==> config.mk <==
export PLATFORM = asap7
export DESIGN_NAME = ring_ctrl
export DESIGN_NICKNAME = d
export VERILOG_FILES = /design/src/rtl/ring_ctrl.sv
export SDC_FILE = /design/constraint.sdc
export NUM_CORES = 1
export LEC_CHECK = 0
export BUFFER_PORTS_ARGS = -buffer_cell BUFx2_ASAP7_75t_R
export CAP_MARGIN = 10
export CORE_MARGIN = 1
export CORE_UTILIZATION = 41
export CORNER = BC
export DETAILED_ROUTE_END_ITERATION = 12
export GPL_TIMING_DRIVEN = 0
export PLACE_DENSITY = 0.62
export RECOVER_POWER = 50
export SYNTH_ARGS = -nofsm -noshare
export SYNTH_HDL_FRONTEND = slang
export SYNTH_SLANG_ARGS = --single-unit
==> constraint.sdc <==
# times in ps, capacitances in fF
create_clock -name cclk -period 578 [get_ports cclk]
set_clock_uncertainty 20 [all_clocks]
set_input_delay 28.9 -clock cclk [delete_from_list [all_inputs] [get_ports cclk]]
set_output_delay 28.9 -clock cclk [all_outputs]
set_load 0.5 [all_outputs]
==> src/rtl/ring_ctrl.sv <==
// Multi-channel alarm ringer with on/off cadence, request queueing and optional snooze (RING_SNOOZE_EN).
// One cycle from trig edge to loud; no backpressure, overlapping requests wait in pending.
module ring_ctrl #(
  parameter int NCH          = 2,
  parameter int CNT_W        = 8,
  parameter int DURATION     = 4,
  parameter int ON_TICKS     = 4,
  parameter int OFF_TICKS    = 0,
  parameter int SNOOZE_TICKS = 8,
  localparam int AW = (NCH > 1) ? $clog2(NCH) : 1
) (
  input  logic           cclk,
  input  logic           rst_n,
  input  logic           tick,
  input  logic [NCH-1:0] trig,
  input  logic           stop,
  input  logic           snooze,
  output logic           loud,
  output logic           busy,
  output logic [AW-1:0]  active_ch,
  output logic [NCH-1:0] pending
);

  typedef enum logic [1:0] {IDLE, ON, OFF, SNOOZE} state_t;

  localparam logic [CNT_W-1:0] DUR_LD = CNT_W'(DURATION);
  localparam logic [CNT_W-1:0] ON_LD  = CNT_W'(ON_TICKS);
  localparam logic [CNT_W-1:0] OFF_LD = CNT_W'(OFF_TICKS);
  localparam logic [CNT_W-1:0] ONE    = CNT_W'(1);

  state_t           state_q, state_d;
  logic [CNT_W-1:0] dur_q, dur_d, ph_q, ph_d;
  logic [AW-1:0]    ch_d;
  logic [NCH-1:0]   pend_d, trig_q, rise, others;
  logic             armed_q, loud_d, busy_d;

`ifdef RING_SNOOZE_EN
  localparam logic [CNT_W-1:0] SNZ_LD = CNT_W'(SNOOZE_TICKS);
`else
  logic [CNT_W:0] snz_unused;
  assign snz_unused = {snooze, CNT_W'(SNOOZE_TICKS)};
`endif

  function automatic logic [AW-1:0] lowest(input logic [NCH-1:0] v);
    lowest = '0;
    for (int i = NCH - 1; i >= 0; i--)
      if (v[i]) lowest = AW'(i);
  endfunction

  // armed_q blocks the first post-reset cycle so a level already high is not seen as an edge
  assign rise   = armed_q ? (trig & ~trig_q) : '0;
  assign others = rise & ~(NCH'(1) << active_ch);

  always_ff @(posedge cclk or negedge rst_n) begin
    if (!rst_n) begin
      state_q   <= IDLE;
      dur_q     <= '0;
      ph_q      <= '0;
      trig_q    <= '0;
      armed_q   <= 1'b0;
      loud      <= 1'b0;
      busy      <= 1'b0;
      active_ch <= '0;
      pending   <= '0;
    end else begin
      state_q   <= state_d;
      dur_q     <= dur_d;
      ph_q      <= ph_d;
      trig_q    <= trig;
      armed_q   <= 1'b1;
      loud      <= loud_d;
      busy      <= busy_d;
      active_ch <= ch_d;
      pending   <= pend_d;
    end
  end

  always_comb begin
    state_d = state_q;
    dur_d   = dur_q;
    ph_d    = ph_q;
    ch_d    = active_ch;
    pend_d  = pending;
    case (state_q)
      IDLE: begin
        if (|rise) begin
          state_d = ON;
          dur_d   = DUR_LD;
          ph_d    = ON_LD;
          ch_d    = lowest(rise);
          pend_d  = rise & ~(NCH'(1) << lowest(rise));
        end
      end
      ON, OFF: begin
        if (stop) begin
          state_d = IDLE;
          pend_d  = '0;
        end
`ifdef RING_SNOOZE_EN
        else if (snooze) begin
          state_d = SNOOZE;
          ph_d    = SNZ_LD;
          pend_d  = pending | others;
        end
`endif
        else begin
          pend_d = pending | others;
          if (rise[active_ch]) begin
            state_d = ON;
            dur_d   = DUR_LD;
            ph_d    = ON_LD;
          end else if (tick) begin
            dur_d = dur_q - ONE;
            ph_d  = ph_q - ONE;
            if (dur_q == ONE) begin
              // hand straight over to the next queued channel, no idle gap
              if (|pend_d) begin
                state_d = ON;
                dur_d   = DUR_LD;
                ph_d    = ON_LD;
                ch_d    = lowest(pend_d);
                pend_d  = pend_d & ~(NCH'(1) << lowest(pend_d));
              end else begin
                state_d = IDLE;
              end
            end else if (ph_q == ONE) begin
              if (state_q == ON && OFF_TICKS != 0) begin
                state_d = OFF;
                ph_d    = OFF_LD;
              end else begin
                state_d = ON;
                ph_d    = ON_LD;
              end
            end
          end
        end
      end
`ifdef RING_SNOOZE_EN
      SNOOZE: begin
        if (stop) begin
          state_d = IDLE;
          pend_d  = '0;
        end else begin
          pend_d = pending | others;
          if (tick) begin
            ph_d = ph_q - ONE;
            if (ph_q == ONE) begin
              state_d = ON;
              dur_d   = DUR_LD;
              ph_d    = ON_LD;
            end
          end
        end
      end
`endif
      default: state_d = IDLE;
    endcase
  end

  always_comb begin
    loud_d = (state_d == ON);
    busy_d = (state_d != IDLE);
  end

endmodule

==> flow_metrics.tcl, run 1 <==
set metrics [dict create \
    slew_headroom_pct 74.9 \
    htreeDepth 1 \
    ys_seq_area_share_pct 43.0 \
    setup-violations-final 0 \
    antenna_cells 0 \
    seqPwrFrac_pct 44.4 \
    end_kind "register" \
    cts_resized 0 \
    path_cells "XOR2x1 > AO32x2 > OA31x2 > BUFx6f > AND3x1 > XNOR2x1 > AND2x4" \
    synthTopCellsByCount "25 x DFFASRHQNx1, 17 x AND2x2, 12 x INVx1" \
    fin_util_pct 52.2 \
    p_per_area_nw_per_um2 9160 \
    cts_made_buffers 3 \
    power.leakage_nw 13.3 \
    cts_tree "built" \
    grt_max_degree 26 \
    avgSynthCellArea_um2 0.150 \
    hp-start "trig[1]" \
    drv_slew 0 \
    syn2layout_area_growth_pct 21.2 \
    vias 1511 \
    cellInternalPower_mw 0.160 \
    drv_cap 0 \
    clkPwrFrac_pct 16.0 \
    ant_nets 0 \
    wl_um 364 \
    n_fill_cell 263 \
    die_h_um 9.33 \
    max_freq_mhz 3760 \
    ys_warn_count 1 \
    critPathMaxFanout 10 \
    start_kind "register" \
    nets 206 \
    drt-pass1-iter-count 3 \
    hpwlAfterDp_um 274 \
    cts_hold_buf 12 \
    pwr-share-comb_pct 39.7 \
    synth_top_area_share_pct 43.0 \
    async_reset_ff_share_pct 100 \
    die_w_um 9.33 \
    core_um2 51.2 \
    drc 0 \
    grt_first_pass_wirelength_um 629 \
    regArea_um2 9.48 \
    crit_type "reg2reg" \
    synthMostInstantiatedCell "DFFASRHQNx1" \
    critPathSlowestCell "DFFASRHQNx1" \
    cp.arrival_ps 273 \
    tns_ps 0 \
    via_per_inst 6.04 \
    ys_seq_elements 25 \
    crit_start "loud" \
    ys.flop_type "DFFASRHQNx1" \
    root_buffer "BUFx2" \
    status "finished clean" \
    cpLargestDelayFamily "flip-flops" \
    path_buf_inv 1 \
    die-area_um2 87.1 \
    drtIter0Drc 37 \
    finalHoldViolCount 0 \
    design_area_um2 26.7 \
    synth_area_leaders "DFFASRHQNx1 43%, AND2x2 6.7%, XNOR2x2 5.1%" \
    hp-class "in2reg" \
    crit_required_ps 585 \
    syn_area_um2 22.0 \
    post-route-period-util_pct 46.1 \
    fin_crit_ps 266 \
    gr-usage-all-layers_pct 5.60 \
    drive_gt1_share_pct 32.3 \
    multi_input_area_um2 11.8 \
    overflow 0 \
    clk_pin_slew_ps 30 \
    placed_area_um2 25.3 \
    synth.distinct_cells 29 \
    p_switching_mw 0.0846 \
    netlist_instances 147 \
    ir_drop_uv 1480 \
    boundaryPins 12 \
    r2r-start "loud" \
    clock_path_buffers 2 \
    worstSkewPairLatency_ps 38 \
    yosys.area.top_type "DFFASRHQNx1" \
    cts.sinks 25 \
    rows 26 \
    rsz0062_at_grt "no" \
    worst_slew_pin_slew_ps 80.4 \
    swShare_pct 34.6 \
    start_util_pct 43.1 \
    gp_congestion 0.524 \
    wire_per_inst_um 1.46 \
    max_stage_delay_ps 64 \
    numPortBuffers 9 \
    first_global_vias 1414 \
    post-cts-setup-buffer-count 0 \
]
cell families after synthesis:
| family | synth area share, % |
|---|---|
| flip-flops | 43.0 |
| other | 0.198 |
| buffers and inverters | 3.37 |
| XOR/XNOR | 10.6 |
| AO/OA/AOI/OAI | 12.7 |
| AND/OR/NAND/NOR | 30.1 |
state kept, by name, indices dropped and copies added, names as in the netlist:
signal	cells
active_ch	1
armed_q	1
busy	1
dur_q	8
loud	1
pending	2
ph_q	8
state_q	1
trig_q	2
per-stage QoR:
step	instances	power [mW]	worst slack, ps	hold WS [ps]
2_1_floorplan	172	0.193	330	-8.00
3_3_place_gp	233	0.204	317	13.5
3_5_place_dp	233	0.205	316	13.5
4_1_cts	249	0.245	313	0.317
5_1_grt	250	0.254	306	7.57
6_report	250	0.245	312	8.07
worst register-to-register path: stages, from the launching register on:
cell	delay, ps
DFFASRHQNx1	64
XOR2x1	31
AO32x2	32
OA31x2	32
BUFx6f	21
AND3x1	23
XNOR2x1	17
AND2x4	16
power by group through the flow:
| stage | combinational [mW] | sequential (mW) | clock [mW] |
|---|---|---|---|
| after floorplan | 0.0857 | 0.107 | 0 |
| after global placement | 0.0942 | 0.110 | 0 |
| after detailed placement | 0.0950 | 0.110 | 0 |
| after CTS | 0.0972 | 0.108 | 0.0398 |
| after global routing | 0.102 | 0.111 | 0.0415 |
| final | 0.0971 | 0.109 | 0.0391 |
cells in the final DEF, fill, tap and decap left out, types with 2 or more instances in the layout:
master and instances:
AND2x2 17, OA21x2 2, AND3x1 11, BUFx2 26
AO21x1 8, AND5x1 5, OA31x2 2, INVx1 12
OR2x2 3, DFFASRHQNx1 25, XNOR2x1 4, XOR2x1 3
NOR2x1 3, XNOR2x2 7, AND4x1 8, NAND2x1 9
TIEHIx1 26, OAI21x1 6, OR3x1 8, NAND3x1 3
per-layer routing:
metal / vias to the layer above / global-route usage, % / routed length, µm
M1: 573 / - / -
M2: 871 / 12.9 / 150
M3: 56 / 11.2 / 181
M4: 11 / 1.31 / 20
M5: 0 / 1.81 / 11
M6: 0 / 0 / 0
M7: - / 0 / 0
worst paths after layout:
path | slack (ps) | endpoint | cells after the start
setup reg to reg | 312 | dur_q[6] | 7
max in group asynchronous | 504 | armed_q | 4
hold / removal | 8 | trig_q[1] | 4
hold reg to reg | 27 | ph_q[0] | 1
min in group asynchronous | 11 | ph_q[5] | 4
setup / recovery | 312 | dur_q[6] | 7
layout make-up:
type | count | share of cell area (%)
tie | 26 | 4.26
sequential | 25 | 35.5
clock buffer | 4 | 1.69
tap | 52 | 5.68
multi-input combinational | 107 | 44.1
buffer | 2 | 0.819
inverter | 12 | 1.97
timing repair buffer | 22 | 6.00
Power figures use the tool's default switching activity.
==> run 2: changes to the inputs <==
Settings changed: PLACE_DENSITY 0.62 to 0.64.
Clock period 578 ps to 230 ps, I/O delays scaled along.
==> flow_metrics.tcl, run 2 (synthesis results as in run 1) <==
set metrics [dict create \
    status "finished with violations" \
    violations "negative setup slack" \
    fin_crit_ps 251 \
    rr_endpoint "ph_q[3]" \
    nets 226 \
    cp.arrival_ps 256 \
    start_kind "register" \
    seqPwrFrac_pct 42.6 \
    power.leakage_nw 15.1 \
    design_area_um2 28.5 \
    wl_m2_um 158 \
    hold_slack_ps 4.79 \
    multi_input_area_um2 12.0 \
    worstSkewPairLatency_ps 37 \
    wire_per_inst_um 1.48 \
    numPortBuffers 9 \
    hpwlAfterDp_um 275 \
    vias 1619 \
    r2r-start "state_q[1]" \
    end_kind "register" \
    placed_cells 233 \
    htreeDepth 1 \
    ir_drop_uv 5340 \
    swShare_pct 35.4 \
    drv_cap 0 \
    rows 26 \
    clkPwrFrac_pct 11.7 \
    wl_um 399 \
    stdcell_count 270 \
    rsz0062_at_grt "yes" \
    die-area_um2 87.1 \
    die_h_um 9.33 \
    rrSetupSlack_ps -21 \
    regArea_um2 9.48 \
    overflow 0 \
    setup-violations-final 14 \
    grt_first_pass_wirelength_um 676 \
    hp-class "in2async" \
    gp_congestion 0.513 \
    ff2ff_path_depth 7 \
    via_per_inst 6.00 \
    final_common_cell "BUFx2" \
    fin_ws_ps -20.6 \
    crit_required_ps 235 \
    crit_type "reg2reg" \
    routed-wl-m4_um 24 \
    cellInternalPower_mw 0.402 \
    worst_slew_pin_slew_ps 83.1 \
    boundaryPins 12 \
    start_util_pct 43.1 \
    fin_util_pct 55.7 \
    n_fill_cell 266 \
    finalHoldViolCount 0 \
    pwr-share-comb_pct 45.7 \
    root_buffer "BUFx2" \
    core_um2 51.2 \
    syn2layout_area_growth_pct 29.4 \
    cts_tree "built" \
    ant_nets 0 \
    post-route-period-util_pct 109 \
    drc 0 \
    m3WireLength_um 206 \
    grt_max_degree 26 \
    slew_headroom_pct 74.0 \
    p_per_area_nw_per_um2 21800 \
    gr-usage-all-layers_pct 5.98 \
    placed_area_um2 25.3 \
    clk_pin_slew_ps 31 \
    p_switching_mw 0.220 \
    cts.sinks 25 \
    layout_common_cells "33 x BUFx2, 26 x TIEHIx1, 25 x DFFASRHQNx1" \
    drt-pass1-iter-count 4 \
    critPathMaxFanout 10 \
    cts_made_buffers 3 \
    drive_gt1_share_pct 39.4 \
    first_global_vias 1504 \
    die_w_um 9.33 \
    drv_slew 0 \
    dpl_worst_slack_ps -30.0 \
    clock_path_buffers 2 \
    antenna_cells 0 \
    drtIter0Drc 33 \
    top_regs "dur_q (8), ph_q (8)" \
    max_freq_mhz 3990 \
]
==> run 2: how the worst max path moves through the flow <==
stage          slack, ps        from        to
2_1_floorplan        -14        loud  dur_q[6]
3_3_place_gp         -28        loud   ph_q[3]
6_report             -21  state_q[1]   ph_q[3]
5_1_grt              -24        loud   ph_q[3]
4_1_cts              -18        loud  dur_q[3]
3_5_place_dp         -30        loud   ph_q[7]
==> run 2: metrics by stage <==
step / total power, mW / TNS, ps
after detailed placement: 0.517 / -363
after CTS: 0.615 / -198
after global placement: 0.512 / -337
final: 0.622 / -258
after global routing: 0.643 / -299
after floorplan: 0.485 / -143
==> run 2: timing repair <==
item	CTS	global route
setup buffers	12	2
endpoints found under the setup margin	16	17
hold buffers	19	0
resized for setup	1	1
endpoints found under the hold margin	37	0
pin swaps	4	5
==> run 2: metal layers <==
layer	share of wire, %	GRT usage (%)	up-vias
M3	52	12.5	74
M4	6.0	1.36	10
M7	0	0	-
M6	0	0	0
M2	40	13.6	919
M1	-	-	616
M5	2.5	1.52	0
==> run 2: power groups by stage <==
stage	Clock [mW]	Sequential (mW)	Combinational, mW
3_5_place_dp	0	0.277	0.239
3_3_place_gp	0	0.275	0.237
2_1_floorplan	0	0.269	0.216
4_1_cts	0.0734	0.266	0.276
6_report	0.0728	0.265	0.284
5_1_grt	0.0777	0.269	0.296
==> run 2: critical path, stage by stage, from the launching register on <==
cell and delay (ps):
DFFASRHQNx1 62, XOR2x1 27, AO32x2 33, OA31x2 28, BUFx6f 19, OAI21x1 6, OA22x2 24, AND2x2 16
==> run 2: cell type report <==
class,count,share of cell area [%]
repair buffers,42,11.9
multi-input cells,107,42.0
well taps,52,5.32
tie cells,26,3.99
clock buffers,4,1.02
inverters,12,1.84
flip-flops and latches,25,33.2
plain buffers,2,0.767
==> run 3: changes to the inputs <==
Settings changed: CORE_ASPECT_RATIO set to 2, PLACE_DENSITY 0.64 to 0.69.
==> flow_metrics.tcl, run 3 (synthesis results as in run 1) <==
set metrics [dict create \
    gp_congestion 0.504 \
    drive_gt1_share_pct 40.0 \
    m3WireLength_um 207 \
    syn2layout_area_growth_pct 33.5 \
    max_freq_mhz 4010 \
    rsz0062_at_grt "yes" \
    finalHoldViolCount 0 \
    core_um2 52.6 \
    critPathMaxFanout 8 \
    fin_crit_ps 249 \
    grt_max_degree 26 \
    wl_m2_um 139 \
    boundaryPins 12 \
    clk_pin_slew_ps 32 \
    cpLargestDelayFamily "simple AND/OR/NAND/NOR gates" \
    worstSkewPairLatency_ps 37 \
    numPortBuffers 9 \
    drt-pass1-iter-count 2 \
    vias 1510 \
    drtIter0Drc 41 \
    hp-class "in2reg" \
    ir_drop_uv 8670 \
    layout_common_cells "32 x BUFx2, 26 x TIEHIx1, 25 x DFFASRHQNx1" \
    cts_tree "built" \
    cts_made_buffers 3 \
    path_cells "BUFx3 > XNOR2x2 > OR2x2 > OA31x2 > AND5x1 > XNOR2x2 > AND2x2" \
    setup-violations-final 15 \
    cts.sinks 25 \
    drv_slew 0 \
    drc 0 \
    ant_nets 0 \
    worst_slew_pin_slew_ps 78.2 \
    top_regs "dur_q (8), ph_q (8)" \
    final_common_cell "BUFx2" \
    routed-wl-m4_um 15 \
    first_global_vias 1491 \
    grt_first_pass_wirelength_um 619 \
    power.leakage_nw 15.4 \
    crit_top_cell "XNOR2x2" \
    antenna_cells 0 \
    post-route-period-util_pct 108 \
    gr-usage-all-layers_pct 5.26 \
    slew_headroom_pct 75.6 \
    htreeDepth 1 \
    stdcell_count 296 \
    start_util_pct 41.9 \
    wire_per_inst_um 1.24 \
    rows 38 \
    fin_util_pct 55.9 \
    crit_required_ps 234 \
    end_kind "register" \
    hpwlAfterDp_um 264 \
    overflow 0 \
    dpl_worst_slack_ps -28.3 \
    via_per_inst 5.10 \
    path_buf_inv 1 \
    wl_um 367 \
    clock_path_buffers 2 \
    root_buffer "BUFx2" \
    drv_cap 0 \
    placed_cells 257 \
    crit_type "reg2reg" \
    status "finished with violations" \
    violations "negative setup slack" \
    fin_ws_ps -19.4 \
    die-area_um2 88.9 \
    cp.arrival_ps 254 \
    start_kind "register" \
    die_w_um 7.18 \
    max_stage_delay_ps 61 \
    p_per_area_nw_per_um2 21800 \
    nets 228 \
    die_h_um 12.4 \
    critPathSlowestCell "DFFASRHQNx1" \
]
==> run 3: worst paths after layout <==
path	from	to	cells past startpoint	slack, ps
worst max register to register	loud	dur_q[4]	7	-19
min in group asynchronous	rst_n	busy	5	7
worst max-delay path	loud	dur_q[4]	7	-19
worst min register to register	ph_q[0]	ph_q[0]	1	26
max in group asynchronous	rst_n	pending[0]	5	163
worst min-delay path	trig[1]	trig_q[1]	5	2
==> run 3: final cells by class <==
class | count | area [µm²]
fillers | 274 | 23.2
multi-input cells | 107 | 11.9
flip-flops and latches | 25 | 9.48
repair buffers | 44 | 3.50
well taps | 76 | 2.22
tie cells | 26 | 1.14
inverters | 12 | 0.525
clock buffers | 4 | 0.452
plain buffers | 2 | 0.219
==> run 3: power by group <==
part,leakage [nW],internal (mW),switching (mW)
Sequential,2.74,0.208,0.0557
Combinational,12.3,0.169,0.112
Clock,0.359,0.0475,0.0499
Total,15.4,0.424,0.218
==> run 3: per-stage QoR <==
stage	setup TNS, ps	power, mW	hold slack (ps)	area (µm²)
after floorplan	-143	0.485	-25.4	23.1
after global placement	-344	0.512	-4.14	26.0
after detailed placement	-344	0.516	-3.84	26.0
after CTS	-185	0.633	1.97	29.0
after global routing	-284	0.661	2.69	29.4
final	-226	0.642	2.18	29.4
==> run 3: timing repair <==
| action | in CTS | in global routing |
|---|---|---|
| cloned | 1 | 0 |
| resized for setup | 3 | 2 |
| endpoints found under the setup margin | 16 | 17 |
| setup buffers | 12 | 3 |
| hold endpoints to repair | 37 | 0 |
| pin swaps | 2 | 0 |
| hold buffers | 19 | 0 |
==> run 3: layer usage <==
layer,up-vias,track usage [%],part of all wire [%]
M4,4,1.00,4.1
M7,-,0,0
M6,0,0,0
M5,0,1.06,1.1
M2,850,10.5,38
M3,38,12.5,56
M1,618,-,-
==> run 3: tightest hold or removal path: stages <==
cell and delay [ps]:
BUFx2 11, BUFx2 12, BUFx2 12, BUFx2 15, BUFx2 14
